`config.mk`:
```
export PLATFORM = ihp-sg13g2
export DESIGN_NAME = pipe_ctrl
export DESIGN_NICKNAME = d
export VERILOG_FILES = /design/src/rtl/pipe_pkg.sv /design/src/rtl/pipe_ctrl_sat_cnt.sv /design/src/rtl/pipe_ctrl.sv
export SDC_FILE = /design/constraint.sdc
export NUM_CORES = 1
export LEC_CHECK = 0
export ABC_AREA = 1
export ABC_CLOCK_PERIOD_IN_PS = 5100
export BUFFER_PORTS_ARGS = -buffer_cell sg13g2_buf_2
export CAP_MARGIN = 25
export CORE_UTILIZATION = 60
export CTS_CLUSTER_DIAMETER = 30
export DETAILED_ROUTE_END_ITERATION = 6
export PLACE_DENSITY = 0.88
export SLEW_MARGIN = 20
export SYNTH_ARGS = -nofsm -noshare
export SYNTH_HDL_FRONTEND = slang
export SYNTH_SLANG_ARGS = --single-unit
export TNS_END_PERCENT = 5
```
`constraint.sdc`:
```
create_clock -name i_clk -period 5.1 [get_ports i_clk]
set_clock_uncertainty 0.15 [all_clocks]
set_input_delay 0.255 -clock i_clk [delete_from_list [all_inputs] [get_ports i_clk]]
set_output_delay 0.255 -clock i_clk [all_outputs]
set_load 0.005 [all_outputs]
```
`src/rtl/pipe_pkg.sv`:
```
// Shared types and constants for the pipeline-register control slice.
// Stage codes, stall-vector bit positions, NOP encoding, shadow helper.
package pipe_pkg;

    typedef enum logic [1:0] {
        RUN   = 2'b00,
        HOLD  = 2'b01,
        RSV   = 2'b10,
        FLUSH = 2'b11
    } stg_code_e;

    localparam int STL_PC    = 7;
    localparam int STL_IFID  = 6;
    localparam int STL_IDEX  = 4;
    localparam int STL_EXMEM = 2;
    localparam int STL_MEMWB = 0;

    localparam logic [31:0] NOP_INSN = 32'h0000_0013;

    // Reserved code behaves like HOLD for the shadow bit.
    function automatic logic vld_next(stg_code_e c, logic cur, logic up);
        logic r;
        case (c)
            RUN:     r = up;
            FLUSH:   r = 1'b0;
            default: r = cur;
        endcase
        return r;
    endfunction

endpackage

```
`src/rtl/pipe_ctrl_sat_cnt.sv`:
```
// Saturating up-counter with synchronous clear (clear wins over inc).
// Ports: clk, rst_n (async low), clr, inc, q[W-1:0].
module sat_cnt #(
    parameter int W = 32
) (
    input  logic         clk,
    input  logic         rst_n,
    input  logic         clr,
    input  logic         inc,
    output logic [W-1:0] q
);

    logic [W-1:0] q_q;
    logic [W-1:0] q_d;

    always_comb begin
        q_d = q_q;
        if (clr)
            q_d = '0;
        else if (inc && (q_q != '1))
            q_d = q_q + W'(1);
    end

    always_ff @(posedge clk or negedge rst_n) begin
        if (!rst_n)
            q_q <= '0;
        else
            q_q <= q_d;
    end

    assign q = q_q;

endmodule

```
`src/rtl/pipe_ctrl.sv`:
```
// Decodes the hazard stall/flush vector into pipeline register strobes,
// tracks per-stage valid shadows, perf counters, err and hold watchdog.
// In: i_clk, i_rst_n, i_stall[7:0], i_fetch_vld, i_cnt_clr.
// Out: enables/flushes, o_vld_*, o_*_cnt, o_err, o_deadlock.
module pipe_ctrl
    import pipe_pkg::*;
#(
    parameter int CNT_W    = 32,
    parameter int MAX_HOLD = 16
) (
    input  logic             i_clk,
    input  logic             i_rst_n,
    input  logic [7:0]       i_stall,
    input  logic             i_fetch_vld,
    input  logic             i_cnt_clr,
    output logic             o_pc_en,
    output logic             o_ifid_en,
    output logic             o_idex_en,
    output logic             o_exmem_en,
    output logic             o_memwb_en,
    output logic             o_ifid_flush,
    output logic             o_idex_flush,
    output logic             o_exmem_flush,
    output logic             o_vld_id,
    output logic             o_vld_ex,
    output logic             o_vld_mem,
    output logic             o_vld_wb,
    output logic [CNT_W-1:0] o_stall_cnt,
    output logic [CNT_W-1:0] o_flush_cnt,
    output logic [CNT_W-1:0] o_retire_cnt,
    output logic             o_err,
    output logic             o_deadlock
);

    localparam int HW = (MAX_HOLD > 1) ? $clog2(MAX_HOLD) : 1;
    localparam logic [HW-1:0] HOLD_LIM = HW'(MAX_HOLD - 1);

    stg_code_e ifid_c, idex_c, exmem_c;
    logic pc_hold, wb_hold;
    logic any_flush, any_rsv;

    assign ifid_c  = stg_code_e'(i_stall[STL_IFID  -: 2]);
    assign idex_c  = stg_code_e'(i_stall[STL_IDEX  -: 2]);
    assign exmem_c = stg_code_e'(i_stall[STL_EXMEM -: 2]);
    assign pc_hold = i_stall[STL_PC];
    assign wb_hold = i_stall[STL_MEMWB];

    assign o_pc_en       = ~pc_hold;
    assign o_ifid_en     = (ifid_c  == RUN);
    assign o_idex_en     = (idex_c  == RUN);
    assign o_exmem_en    = (exmem_c == RUN);
    assign o_memwb_en    = ~wb_hold;
    assign o_ifid_flush  = (ifid_c  == FLUSH);
    assign o_idex_flush  = (idex_c  == FLUSH);
    assign o_exmem_flush = (exmem_c == FLUSH);

    assign any_flush = o_ifid_flush | o_idex_flush | o_exmem_flush;
    assign any_rsv   = (ifid_c == RSV) | (idex_c == RSV) | (exmem_c == RSV);

    logic vld_id_q, vld_ex_q, vld_mem_q, vld_wb_q;
    logic vld_id_d, vld_ex_d, vld_mem_d, vld_wb_d;
    logic err_q, err_d;
    logic dl_q, dl_d;
    logic [HW-1:0] hold_q, hold_d;

    always_comb begin
        vld_id_d  = vld_next(ifid_c,  vld_id_q,  i_fetch_vld);
        vld_ex_d  = vld_next(idex_c,  vld_ex_q,  vld_id_q);
        vld_mem_d = vld_next(exmem_c, vld_mem_q, vld_ex_q);
        vld_wb_d  = wb_hold ? vld_wb_q : vld_mem_q;
        err_d     = err_q | any_rsv;
    end

    // Run length pins at the limit; deadlock latches on the trip cycle.
    always_comb begin
        hold_d = hold_q;
        dl_d   = dl_q;
        if (!pc_hold) begin
            hold_d = '0;
        end else if (hold_q == HOLD_LIM) begin
            dl_d = 1'b1;
        end else begin
            hold_d = hold_q + HW'(1);
        end
    end

    always_ff @(posedge i_clk or negedge i_rst_n) begin
        if (!i_rst_n) begin
            vld_id_q  <= 1'b0;
            vld_ex_q  <= 1'b0;
            vld_mem_q <= 1'b0;
            vld_wb_q  <= 1'b0;
            err_q     <= 1'b0;
            dl_q      <= 1'b0;
            hold_q    <= '0;
        end else begin
            vld_id_q  <= vld_id_d;
            vld_ex_q  <= vld_ex_d;
            vld_mem_q <= vld_mem_d;
            vld_wb_q  <= vld_wb_d;
            err_q     <= err_d;
            dl_q      <= dl_d;
            hold_q    <= hold_d;
        end
    end

    assign o_vld_id   = vld_id_q;
    assign o_vld_ex   = vld_ex_q;
    assign o_vld_mem  = vld_mem_q;
    assign o_vld_wb   = vld_wb_q;
    assign o_err      = err_q;
    assign o_deadlock = dl_q;

    sat_cnt #(.W(CNT_W)) u_stall_cnt (
        .clk   (i_clk),
        .rst_n (i_rst_n),
        .clr   (i_cnt_clr),
        .inc   (pc_hold),
        .q     (o_stall_cnt)
    );

    sat_cnt #(.W(CNT_W)) u_flush_cnt (
        .clk   (i_clk),
        .rst_n (i_rst_n),
        .clr   (i_cnt_clr),
        .inc   (any_flush),
        .q     (o_flush_cnt)
    );

    sat_cnt #(.W(CNT_W)) u_retire_cnt (
        .clk   (i_clk),
        .rst_n (i_rst_n),
        .clr   (i_cnt_clr),
        .inc   (vld_wb_q & ~wb_hold),
        .q     (o_retire_cnt)
    );

endmodule

```
==> reports/results.txt, run 1 <==
Die Wd -> 167 microns
peak supply drop -> 0.00193 V
root buffer cell -> buf_4
Post-Syn Nets -> 722
WHS Path Cells -> 3
status -> finished, violations left
initial DRC count -> 378
sw frac -> 15.4%
Post-CTS Setup Inserts -> 0
Worst EP arrival -> 3930 ps
synth top area cells -> dfrbpq_1 (50%), nand2_1 (8.3%), nand3_1 (6.0%), nand4_1 (5.6%), inv_1 (4.9%)
final total power -> 0.00165 W
nets -> 897
flop2flop setup slack -> 1240 ps
top-count cell post-synth -> nand2_1
Tot GR Track Use -> 10.4%
Final Hold Fails -> 0
endpoint of the worst-slack reg-to-reg timing path -> u_retire_cnt.q[17]$_DFFE_PN0P_
switching power -> 0.000255 W
Max Fanout on Critical Path -> 8
I/O pin cnt -> 122
largest net degree at the start of global routing -> 17
antenna viol nets, final -> 0
f_max -> 0.259 GHz
Syn Area/Cell -> 14.7 sq um
max_slew headroom -> 89.9%
Max clock buf depth -> 2
Tcrit/Tclk final -> 75.7%
reg2reg start -> u_retire_cnt.q[0]$_DFFE_PN0P_
Reg power frac -> 68.9%
cell-internal power -> 0.00140 W
Tap Count -> 0
Sink Count -> 106
CP startpoint kind -> flop
Vias -> 5433
Mapped Cells -> 710
Req. time, crit path -> 5170 ps
post-synth top area cell -> dfrbpq_1
first-pass GRT wire length -> 34100 microns
Die H -> 167 microns
core area -> 16800 sq um
Hold EP -> o_vld_mem$_DFFE_PN0P_
Die ar. -> 27800 sq um
Gate power share -> 4.7%
RSZ-0062 raised after global routing -> no
Clock Latency Late Sink -> 340 ps
critical path class -> flop to flop
clock share of power -> 26.4%
area grow syn2layout -> 16.7%
Avg WL per Cell -> 23.5 microns
# DRC -> 0
gr ovfl total -> 0
n_diodes -> 0
min-delay src -> i_stall[1]
post-synth top area share -> 49.9%
max-fanout violation count -> 1
Lkg Pwr -> 358 nW
Buffers on Ports -> 121
Setup WS post-layout -> 1240 ps
DP HPWL -> 16500 microns
Main synth FF type -> dfrbpq_1
layout cell share with drive strength beyond 1 -> 17.4%
Vias/cell -> 6.11
TritonCTS clock tree -> built
PD cells -> 136 nW/um^2
reg2reg path depth -> 19
min-delay worst type -> input pin to flop
worst slew pin tran -> 252 ps
Mapped Area -> 10400 sq um
post-route minimum period -> 3860 ps
pre-CTS setup slack -> 1270 ps
initial antenna violation count -> 0
drt pass-1 iters -> 4
Synth cell types -> 26
vias in the first global route -> 5350
Crit. End Element -> flop
Inserted Clock Buffers -> 17
violated checks -> fanout limit
GPL Wtd Cong -> 0.555
final setup vio count -> 0
CTS clk-pin slew, worst paths -> 40 ps
Final Max Tran Viols -> 0
final setup TNS -> 0 ps
starting density of the core -> 61.8%
top post-synthesis cells by count -> nand2_1 (119), dfrbpq_1 (106), inv_1 (94)
max_cap viols -> 0
Routed WL -> 20900 microns
FP Rows -> 34
H-tree depth -> 4
flop and latch count out of synthesis -> 106
sequential area share after synthesis -> 49.9%
YS warnings -> 1
[power groups by stage]
stage               Clock (W)  Combinational, W  Sequential, W
floorplan                   0         0.0000397        0.00115
global placement            0         0.0000721        0.00115
detailed placement          0         0.0000751        0.00115
CTS                  0.000447         0.0000778        0.00114
global route         0.000479         0.0000869        0.00114
finish               0.000437         0.0000779        0.00114
[logic make-up after synthesis]
kind of cell	after synthesis	share of synthesized area (%)
AO/OA/AOI/OAI	59	5.30
buffers and inverters	128	8.23
AND/OR/NAND/NOR	389	32.7
XOR/XNOR	27	3.76
multiplexers	1	0.174
flip-flops	106	49.9
[state kept, by name (all words and copies together) (netlist names)]
signal	cells
u_flush_cnt.q	32
u_retire_cnt.q	32
u_stall_cnt.q	32
hold_q	4
o_deadlock	1
o_err	1
o_vld_ex	1
o_vld_id	1
o_vld_mem	1
o_vld_wb	1
[layout make-up]
type                            instances  area (sq um)
Clock buffer                           17           392
Clock inverter                          6          32.7
Fill cell                             795          4690
Inverter                               94           512
Multi-Input combinational cell        476          4360
Sequential cell                       106          5190
Timing Repair Buffer                  190          1660
[stage by stage]
stage / hold WS, ps / utilization [%] / instances / instance area (sq um)
6_report: 25.1 / 72.2 / 889 / 12200
5_1_grt: 13.3 / 72.2 / 889 / 12200
4_1_cts: 4.43 / 72.2 / 889 / 12200
3_5_place_dp: 126 / 69.0 / 859 / 11600
3_3_place_gp: 126 / 69.0 / 859 / 11600
2_1_floorplan: 121 / - / 710 / 10400
[worst max-delay path by stage]
| stage | slack [ps] | startpoint | endpoint | cells after the start |
|---|---|---|---|---|
| 4_1_cts | 1250 | u_retire_cnt.q[0]$_DFFE_PN0P_ | u_retire_cnt.q[17]$_DFFE_PN0P_ | 19 |
| 2_1_floorplan | 2150 | u_retire_cnt.q[0]$_DFFE_PN0P_ | u_retire_cnt.q[19]$_DFFE_PN0P_ | 19 |
| 6_report | 1240 | u_retire_cnt.q[0]$_DFFE_PN0P_ | u_retire_cnt.q[17]$_DFFE_PN0P_ | 19 |
| 3_5_place_dp | 1270 | u_retire_cnt.q[0]$_DFFE_PN0P_ | u_retire_cnt.q[17]$_DFFE_PN0P_ | 19 |
| 3_3_place_gp | 1540 | u_retire_cnt.q[0]$_DFFE_PN0P_ | u_retire_cnt.q[17]$_DFFE_PN0P_ | 19 |
| 5_1_grt | 750 | u_retire_cnt.q[0]$_DFFE_PN0P_ | u_retire_cnt.q[15]$_DFFE_PN0P_ | 19 |
[cell usage in the layout, fill, tap and decap left out, types with 2 or more instances in the layout]
master           n
a21oi_1         38
a221oi_1         2
and3_1           2
buf_1           62
buf_2          121
buf_8           16
dfrbpq_1       106
dlygate4sd3_1    7
inv_1          100
nand2_1        119
nand2_2          5
nand2b_1         2
nand3_1         69
nand4_1         54
nor2_1          64
nor2b_1         17
nor3_1          43
nor3_2          12
o21ai_1         17
xnor2_1         14
xor2_1          13
[per-layer routing]
metal | vias to the layer above | wire length (microns) | GRT usage (%)
Metal4 | 2 | 972 | 0.0489
Metal3 | 198 | 9090 | 15.3
Metal5 | - | 13 | 0
Metal2 | 2444 | 10800 | 27.7
Metal1 | 2789 | - | -
[critical path, cell delays in order, from the launching register on]
cell	delay, ps
dfrbpq_1	230
nand2_2	100
nor3_2	150
nand4_1	240
nor3_2	180
nand4_1	260
nor3_2	190
nand4_1	240
nor3_2	200
nand4_1	240
nor3_2	200
nand4_1	230
nor3_2	200
nand4_1	230
buf_1	200
buf_1	180
buf_1	170
nand2_1	50
nand2_1	50
a21oi_1	60
[what timing repair did]
| action | in CTS | in global routing |
|---|---|---|
| gates resized for setup | 0 | 0 |
| hold buffers | 7 | 0 |
| hold endpoints to repair | 9 | 0 |
No activity file was read; power rests on OpenSTA's default activity.
==> run 2: changes to the inputs <==
--- a/config.mk
+++ b/config.mk
@@ -6,13 +6,13 @@
 export NUM_CORES = 1
 export LEC_CHECK = 0
 export ABC_AREA = 1
-export ABC_CLOCK_PERIOD_IN_PS = 5100
+export ABC_CLOCK_PERIOD_IN_PS = 3900
 export BUFFER_PORTS_ARGS = -buffer_cell sg13g2_buf_2
 export CAP_MARGIN = 25
-export CORE_UTILIZATION = 60
+export CORE_UTILIZATION = 56
 export CTS_CLUSTER_DIAMETER = 30
 export DETAILED_ROUTE_END_ITERATION = 6
-export PLACE_DENSITY = 0.88
+export PLACE_DENSITY = 0.83
 export SLEW_MARGIN = 20
 export SYNTH_ARGS = -nofsm -noshare
 export SYNTH_HDL_FRONTEND = slang
==> constraint.sdc (replaced) <==
create_clock -name i_clk -period 3.9 [get_ports i_clk]
set_clock_uncertainty 0.15 [all_clocks]
set_input_delay 0.195 -clock i_clk [delete_from_list [all_inputs] [get_ports i_clk]]
set_output_delay 0.195 -clock i_clk [all_outputs]
set_load 0.005 [all_outputs]
==> run 2 against run 1 <==
Compared with the run above: the run still ends with fanout limit unresolved; non-clock buffer count rose by 22; critical path type unchanged; combinational power increased by 42%; register-to-register slack lost 1100 ps; first-iteration DRC count shrank 3.2%; worst hold slack better by 110 ps; worst setup slack got worse by 1100 ps; core utilization down 3.2 points.
==> reports/results.txt, run 2 (synthesis gave the netlist of run 1 again) <==
status -> finished, violations left
violated checks -> fanout limit
commonest non-fill, non-tap cell in the layout -> buf_2
RSZ-0062 raised after global routing -> yes
min-delay worst type -> flop to flop
peak supply drop -> 0.00242 V (+25%)
WHS Path Cells -> 1 (-2)
TritonCTS clock tree -> built
core area -> 18000 sq um (+6.7%)
final setup vio count -> 0 (unchanged)
area grow syn2layout -> 19.0%
Post-DP Area -> 11700 sq um (+0.50%)
# DRC -> 0 (unchanged)
Clock Latency Late Sink -> 340 ps (about the same)
endpoint of the worst-slack reg-to-reg timing path -> u_stall_cnt.q[10]$_DFFE_PN0P_
Lkg Pwr -> 418 nW (+17%)
Routed WL -> 21400 microns (+2.5%)
CTS clk-pin slew, worst paths -> 40 ps (about the same)
FP Rows -> 35 (+2.9%)
largest net degree at the start of global routing -> 17 (unchanged)
Die H -> 171 microns (+2.8%)
final instance area -> 12400 sq um (+2.0%)
Vias -> 5552 (+2.2%)
post-route minimum period -> 3720 ps (-140 ps)
root buffer cell -> buf_4
max incr delay on CP -> 260 ps (about the same)
Tap Count -> 0 (unchanged)
flop2flop setup slack -> 180 ps (-1060 ps)
DP HPWL -> 16700 microns (+1.2%)
min-delay src -> o_deadlock$_DFFE_PN0P_
Vias/cell -> 6.09 (-0.28%)
top layer in use -> Metal4
final core utilization -> 69.0% (-3.2 points)
routed length on Metal2 -> 11000 microns (+1.6%)
gr ovfl total -> 0 (unchanged)
Final Hold Fails -> 0 (unchanged)
layout cell share with drive strength beyond 1 -> 17.8% (+0.35 points)
reg2reg path depth -> 22 (+3)
f_max -> 0.269 GHz (+3.8%)
vias in the first global route -> 5396 (+0.86%)
Final Max Tran Viols -> 0 (unchanged)
Avg WL per Cell -> 23.5 microns (about the same)
CP startpoint kind -> flop
n_diodes -> 0 (unchanged)
Crit. End Element -> flop
commonest cells after routing, fill and taps aside -> buf_2 (127), nand2_1 (119), dfrbpq_1 (106)
Max Fanout on Critical Path -> 8 (unchanged)
reg2reg start -> u_stall_cnt.q[0]$_DFFE_PN0P_
max_cap viols -> 0 (unchanged)
Die Wd -> 171 microns (+2.8%)
Sink Count -> 106 (unchanged)
Tcrit/Tclk final -> 95.4% (+20 points)
max-fanout violation count -> 1 (unchanged)
worst path buffer plus inverter count -> 6 (+3)
PD cells -> 175 nW/um^2 (+29%)
Buffers on Ports -> 121 (unchanged)
worst-path cell chain -> nand2_2 > nor3_2 > nand4_1 > buf_2 > nor3_2 > nand4_1 > buf_2 > nor3_2 > nand4_1 > nor3_2 > nand4_1 > nor3_2 > nand4_1 > nor3_2 > nand4_1 > buf_1 > buf_1 > buf_1 > buf_1 > nand3_1 > nand2_1 > nor2b_1
Tot GR Track Use -> 9.82% (-0.56 points)
H-tree depth -> 4 (unchanged)
Worst EP arrival -> 3780 ps (-150 ps)
initial antenna violation count -> 0 (unchanged)
nets -> 919 (+2.5%)
I/O pin cnt -> 122 (unchanged)
drt pass-1 iters -> 5 (+1)
Hold EP -> o_deadlock$_DFFE_PN0P_
starting density of the core -> 57.9% (-3.9 points)
Die ar. -> 29400 sq um (+5.6%)
max_slew headroom -> 90.2% (+0.26 points)
Inserted Clock Buffers -> 17 (unchanged)
initial DRC count -> 366 (-3.2%)
Max clock buf depth -> 2 (unchanged)
first-pass GRT wire length -> 34000 microns (-0.13%)
Metal4 wire length -> 1110 microns (+14%)
post_cts resized -> 0 (unchanged)
worst slew pin tran -> 246 ps (-6.55 ps)
DR WL Metal3 -> 9320 microns (+2.6%)
CP top delay family -> simple AND/OR/NAND/NOR gates
slowest cell on the critical path -> nand4_1
GPL Wtd Cong -> 0.559 (+0.65%)
WHS -> 138 ps (+113 ps)
Req. time, crit path -> 3960 ps (-1210 ps)
antenna viol nets, final -> 0 (unchanged)
critical path class -> flop to flop
==> run 2: cell count changes in the layout (fill, tap and decap cells not counted) <==
cell           change
buf_2              +6
dlygate4sd3_1      +6
buf_1              +9
buf_8              +1
==> run 2: stage by stage <==
stage                     setup TNS (ps)  worst slack (ps)  cells  total power [W]
final                                  0               179    911          0.00217
after global routing                -454             -86.6    911          0.00223
after CTS                              0               115    900          0.00218
after detailed placement               0               142    864          0.00161
after global placement                 0               427    864          0.00160
after floorplan                        0               951    710          0.00156
==> run 2: worst reg2reg max path: cells and delay by family, from the launching register on <==
| kind | cells | stage delay [ps] |
|---|---|---|
| buf+inv | 6 | 820 |
| flops | 1 | 230 |
| simple gates | 16 | 2400 |
==> run 2: final cells by class <==
cell class,count,area [sq um]
clock buffers,17,392
clock inverters,6,32.7
fillers,857,5580
inverters,94,512
multi-input cells,476,4360
flip-flops and latches,106,5190
repair buffers,212,1900
==> run 2: worst max path at each step <==
stage                             startpoint                              to  slack, ps  cells after the start
2_1_floorplan  u_retire_cnt.q[0]$_DFFE_PN0P_  u_retire_cnt.q[19]$_DFFE_PN0P_        950                     19
3_3_place_gp    u_stall_cnt.q[0]$_DFFE_PN0P_   u_stall_cnt.q[10]$_DFFE_PN0P_        430                     20
3_5_place_dp    u_stall_cnt.q[0]$_DFFE_PN0P_   u_stall_cnt.q[10]$_DFFE_PN0P_        140                     20
4_1_cts         u_stall_cnt.q[0]$_DFFE_PN0P_   u_stall_cnt.q[10]$_DFFE_PN0P_        110                     20
5_1_grt         u_stall_cnt.q[0]$_DFFE_PN0P_   u_stall_cnt.q[10]$_DFFE_PN0P_        -90                     22
6_report        u_stall_cnt.q[0]$_DFFE_PN0P_   u_stall_cnt.q[10]$_DFFE_PN0P_        180                     22
==> run 2: repair_timing <==
action | in CTS | in global routing
endpoints found under the setup margin | 0 | 60
hold buffers | 13 | 0
setup buffers | 0 | 11
hold endpoints to repair | 16 | 0
==> run 2: report_power, final <==
group	internal [W]	switching (W)
Combinational	0.0000413	0.0000698
Clock	0.000314	0.000258
Sequential	0.00148	0.00000740
Total	0.00184	0.000335
==> run 2: routing by layer <==
metal	up-vias	GRT usage [%]
Metal5	-	0
Metal1	2827	-
Metal2	2512	24.8
Metal4	0	0.357
Metal3	213	15.2
==> run 3: changes to the inputs <==
--- a/config.mk
+++ b/config.mk
@@ -5,14 +5,13 @@
 export SDC_FILE = /design/constraint.sdc
 export NUM_CORES = 1
 export LEC_CHECK = 0
-export ABC_AREA = 1
 export ABC_CLOCK_PERIOD_IN_PS = 3900
 export BUFFER_PORTS_ARGS = -buffer_cell sg13g2_buf_2
 export CAP_MARGIN = 25
-export CORE_UTILIZATION = 56
-export CTS_CLUSTER_DIAMETER = 30
+export CORE_UTILIZATION = 57
+export CTS_CLUSTER_DIAMETER = 80
 export DETAILED_ROUTE_END_ITERATION = 6
-export PLACE_DENSITY = 0.83
+export PLACE_DENSITY = 0.84
 export SLEW_MARGIN = 20
 export SYNTH_ARGS = -nofsm -noshare
 export SYNTH_HDL_FRONTEND = slang
==> run 3 against run 2 <==
Compared with the run above: the flow still finishes with violations (fanout limit); via count decreased by 0.25%; critical path type unchanged; maximum frequency increased by 100%; design area increased by 1.2%; sequential share of layout area decreased by 0.48 points; worst hold slack got worse by 110 ps; register-to-register slack improved by 1900 ps.
==> reports/results.txt, run 3 <==
status -> finished, violations left
violated checks -> fanout limit
final setup TNS -> 0 ps (unchanged)
Metal4 wire length -> 748 microns (-33%)
routed length on Metal2 -> 11900 microns (+8.2%)
Max Fanout on Critical Path -> 8 (unchanged)
root buffer cell -> buf_4
core area -> 18700 sq um (+4.3%)
post-synth top area share -> 47.7% (-2.2 points)
Buffers on Ports -> 121 (unchanged)
starting density of the core -> 58.0% (+0.11 points)
critical path class -> flop to flop
Crit. End Element -> flop
Req. time, crit path -> 3980 ps (+20 ps)
post-route minimum period -> 1820 ps (-1900 ps)
drt pass-1 iters -> 4 (-1)
Die ar. -> 30000 sq um (+2.1%)
f_max -> 0.549 GHz (+100%)
peak supply drop -> 0.00392 V (+62%)
layout cell share with drive strength beyond 1 -> 17.3% (-0.46 points)
Sink Count -> 106 (unchanged)
antenna viol nets, final -> 0 (unchanged)
CP startpoint kind -> flop
Final Max Tran Viols -> 0 (unchanged)
Avg WL per Cell -> 26.3 microns (+12%)
Post-DP Area -> 12000 sq um (+2.4%)
initial antenna violation count -> 0 (unchanged)
initial DRC count -> 362 (-1.1%)
DP HPWL -> 17200 microns (+2.9%)
Tcrit/Tclk final -> 46.7% (-49 points)
max-fanout violation count -> 1 (unchanged)
worst slew pin tran -> 428 ps (+183 ps)
switching power -> 0.000318 W (-5.1%)
GPL Wtd Cong -> 0.542 (-3.0%)
PD cells -> 171 nW/um^2 (-2.7%)
flop and latch count out of synthesis -> 106 (unchanged)
Worst EP arrival -> 1900 ps (-1880 ps)
max_cap viols -> 0 (unchanged)
FP Rows -> 36 (+2.9%)
Max clock buf depth -> 2 (unchanged)
DR WL Metal3 -> 9500 microns (+1.9%)
top-count cell post-synth -> dfrbpq_1
Vias -> 5538 (-0.25%)
synth top area cells -> dfrbpq_1 (48%), mux2_1 (5.3%), nor2_1 (5.1%), a21oi_1 (4.7%), o21ai_1 (4.2%)
commonest non-fill, non-tap cell in the layout -> buf_2
RSZ-0062 raised after global routing -> no
max_slew headroom -> 82.9% (-7.3 points)
final instance area -> 12500 sq um (+1.2%)
Clock Latency Late Sink -> 350 ps (about the same)
TritonCTS clock tree -> built
filler cell count in the final layout -> 900 (+5.0%)
Die H -> 173 microns (+1.1%)
H-tree depth -> 4 (unchanged)
Synth cell types -> 31 (+19%)
sequential area share after synthesis -> 47.7% (-2.2 points)
Lkg Pwr -> 458 nW (+9.3%)
vias in the first global route -> 5361 (-0.65%)
area grow syn2layout -> 15.2%
post_cts resized -> 0 (unchanged)
Syn Area/Cell -> 15.9 sq um (+8.2%)
nets -> 851 (-7.4%)
Reg power frac -> 69.3% (+0.8 points)
commonest cells after routing, fill and taps aside -> buf_2 (121), dfrbpq_1 (106), nor2_1 (77)
Routed WL -> 22100 microns (+3.4%)
Final Hold Fails -> 0 (unchanged)
Die Wd -> 173 microns (+1.1%)
Tot GR Track Use -> 9.88% (+0.060 points)
cell-internal power -> 0.00182 W (-0.88%)
CTS clk-pin slew, worst paths -> 40 ps (about the same)
I/O pin cnt -> 122 (unchanged)
Main synth FF type -> dfrbpq_1
Mapped Cells -> 686 (-3.4%)
Inserted Clock Buffers -> 17 (unchanged)
# DRC -> 0 (unchanged)
post-synth top area cell -> dfrbpq_1
gr ovfl total -> 0 (unchanged)
Vias/cell -> 6.57 (+7.8%)
Mapped Area -> 10900 sq um (+4.5%)
Gate power share -> 3.7% (-1.4 points)
n_diodes -> 0 (unchanged)
first-pass GRT wire length -> 35300 microns (+3.6%)
Tap Count -> 0 (unchanged)
final core utilization -> 66.9% (-2.1 points)
final setup vio count -> 0 (unchanged)
sw frac -> 14.9% (-0.55 points)
clock share of power -> 27.0% (+0.7 points)
min-delay worst type -> input pin to flop
YS warnings -> 1 (unchanged)
top post-synthesis cells by count -> dfrbpq_1 (106), nor2_1 (77), a21oi_1 (56)
Post-Syn Nets -> 698 (-3.3%)
largest net degree at the start of global routing -> 17 (unchanged)
run 3: changes by cell type in the layout (fill, tap and decap cells not counted), sizes merged, moves of 23 or more:
cell   before  now
buf       216  189
inv       100   34
mux2        1   32
nand2     124   37
nand3      69   33
nand4      54   25
nor3       55   32
o21ai      17   50
or3         0   33
run 3: cells by family after synthesis:
logic type | count (synthesis) | synth area share (%)
simple gates | 356 | 31.7
compound gates | 108 | 9.07
xor+xnor | 8 | 1.07
buf+inv | 76 | 5.05
flops | 106 | 47.7
mux | 32 | 5.34
run 3: final timing paths:
kind | depth (start not counted) | slack (ps) | to | startpoint
max in group asynchronous | 6 | 2430 | u_retire_cnt.q[14]$_DFFE_PN0P_ | i_rst_n
worst min register to register | 1 | 140 | o_deadlock$_DFFE_PN0P_ | o_deadlock$_DFFE_PN0P_
worst max register to register | 6 | 2080 | u_flush_cnt.q[29]$_DFFE_PN0P_ | u_flush_cnt.q[1]$_DFFE_PN0P_
worst max-delay path | 6 | 2080 | u_flush_cnt.q[29]$_DFFE_PN0P_ | u_flush_cnt.q[1]$_DFFE_PN0P_
min in group asynchronous | 2 | 250 | u_flush_cnt.q[20]$_DFFE_PN0P_ | i_rst_n
worst min-delay path | 3 | 30 | o_err$_DFF_PN0_ | i_stall[2]
run 3: repair_timing:
item                                   in CTS  in global routing
setup buffers                               0                  0
endpoints found under the hold margin      10                  0
hold buffers                               10                  0
run 3: final cells by class:
| type | count | area, sq um | area share, % |
|---|---|---|---|
| Multi-Input combinational cell | 504 | 5140 | 41.0 |
| Clock inverter | 6 | 32.7 | 0.260 |
| Timing Repair Buffer | 182 | 1630 | 13.0 |
| Clock buffer | 17 | 392 | 3.13 |
| Inverter | 28 | 152 | 1.22 |
| Sequential cell | 106 | 5190 | 41.4 |
run 3: through the flow:
stage | cells | setup WS (ps) | total power, W | hold slack [ps]
3_5_place_dp | 810 | 2120 | 0.00157 | 133
6_report | 843 | 2080 | 0.00214 | 32.5
3_3_place_gp | 810 | 2200 | 0.00157 | 126
4_1_cts | 843 | 2100 | 0.00215 | 16.7
2_1_floorplan | 686 | 2380 | 0.00153 | 114
5_1_grt | 843 | 1980 | 0.00220 | 9.33
run 3: layer usage:
| layer | vias up | track usage (%) | share of wire [%] |
|---|---|---|---|
| Metal5 | - | 0 | 0 |
| Metal4 | 0 | 0.195 | 3.4 |
| Metal3 | 143 | 14.2 | 43 |
| Metal2 | 2581 | 26.6 | 54 |
| Metal1 | 2814 | - | - |
run 3: power by group through the flow:
| stage | logic (W) | clock network, W | registers, W |
|---|---|---|---|
| 3_5_place_dp | 0.0000732 | 0 | 0.00150 |
| 3_3_place_gp | 0.0000702 | 0 | 0.00150 |
| 4_1_cts | 0.0000799 | 0.000588 | 0.00148 |
| 2_1_floorplan | 0.0000314 | 0 | 0.00150 |
| 5_1_grt | 0.0000888 | 0.000629 | 0.00148 |
| 6_report | 0.0000799 | 0.000578 | 0.00148 |
run 3: critical path, cell delays in order (launching register included):
cell and delay, ps:
dfrbpq_1 230, and4_1 200, and3_1 230, nand4_1 400
buf_1 220, nor2_1 100, mux2_1 170
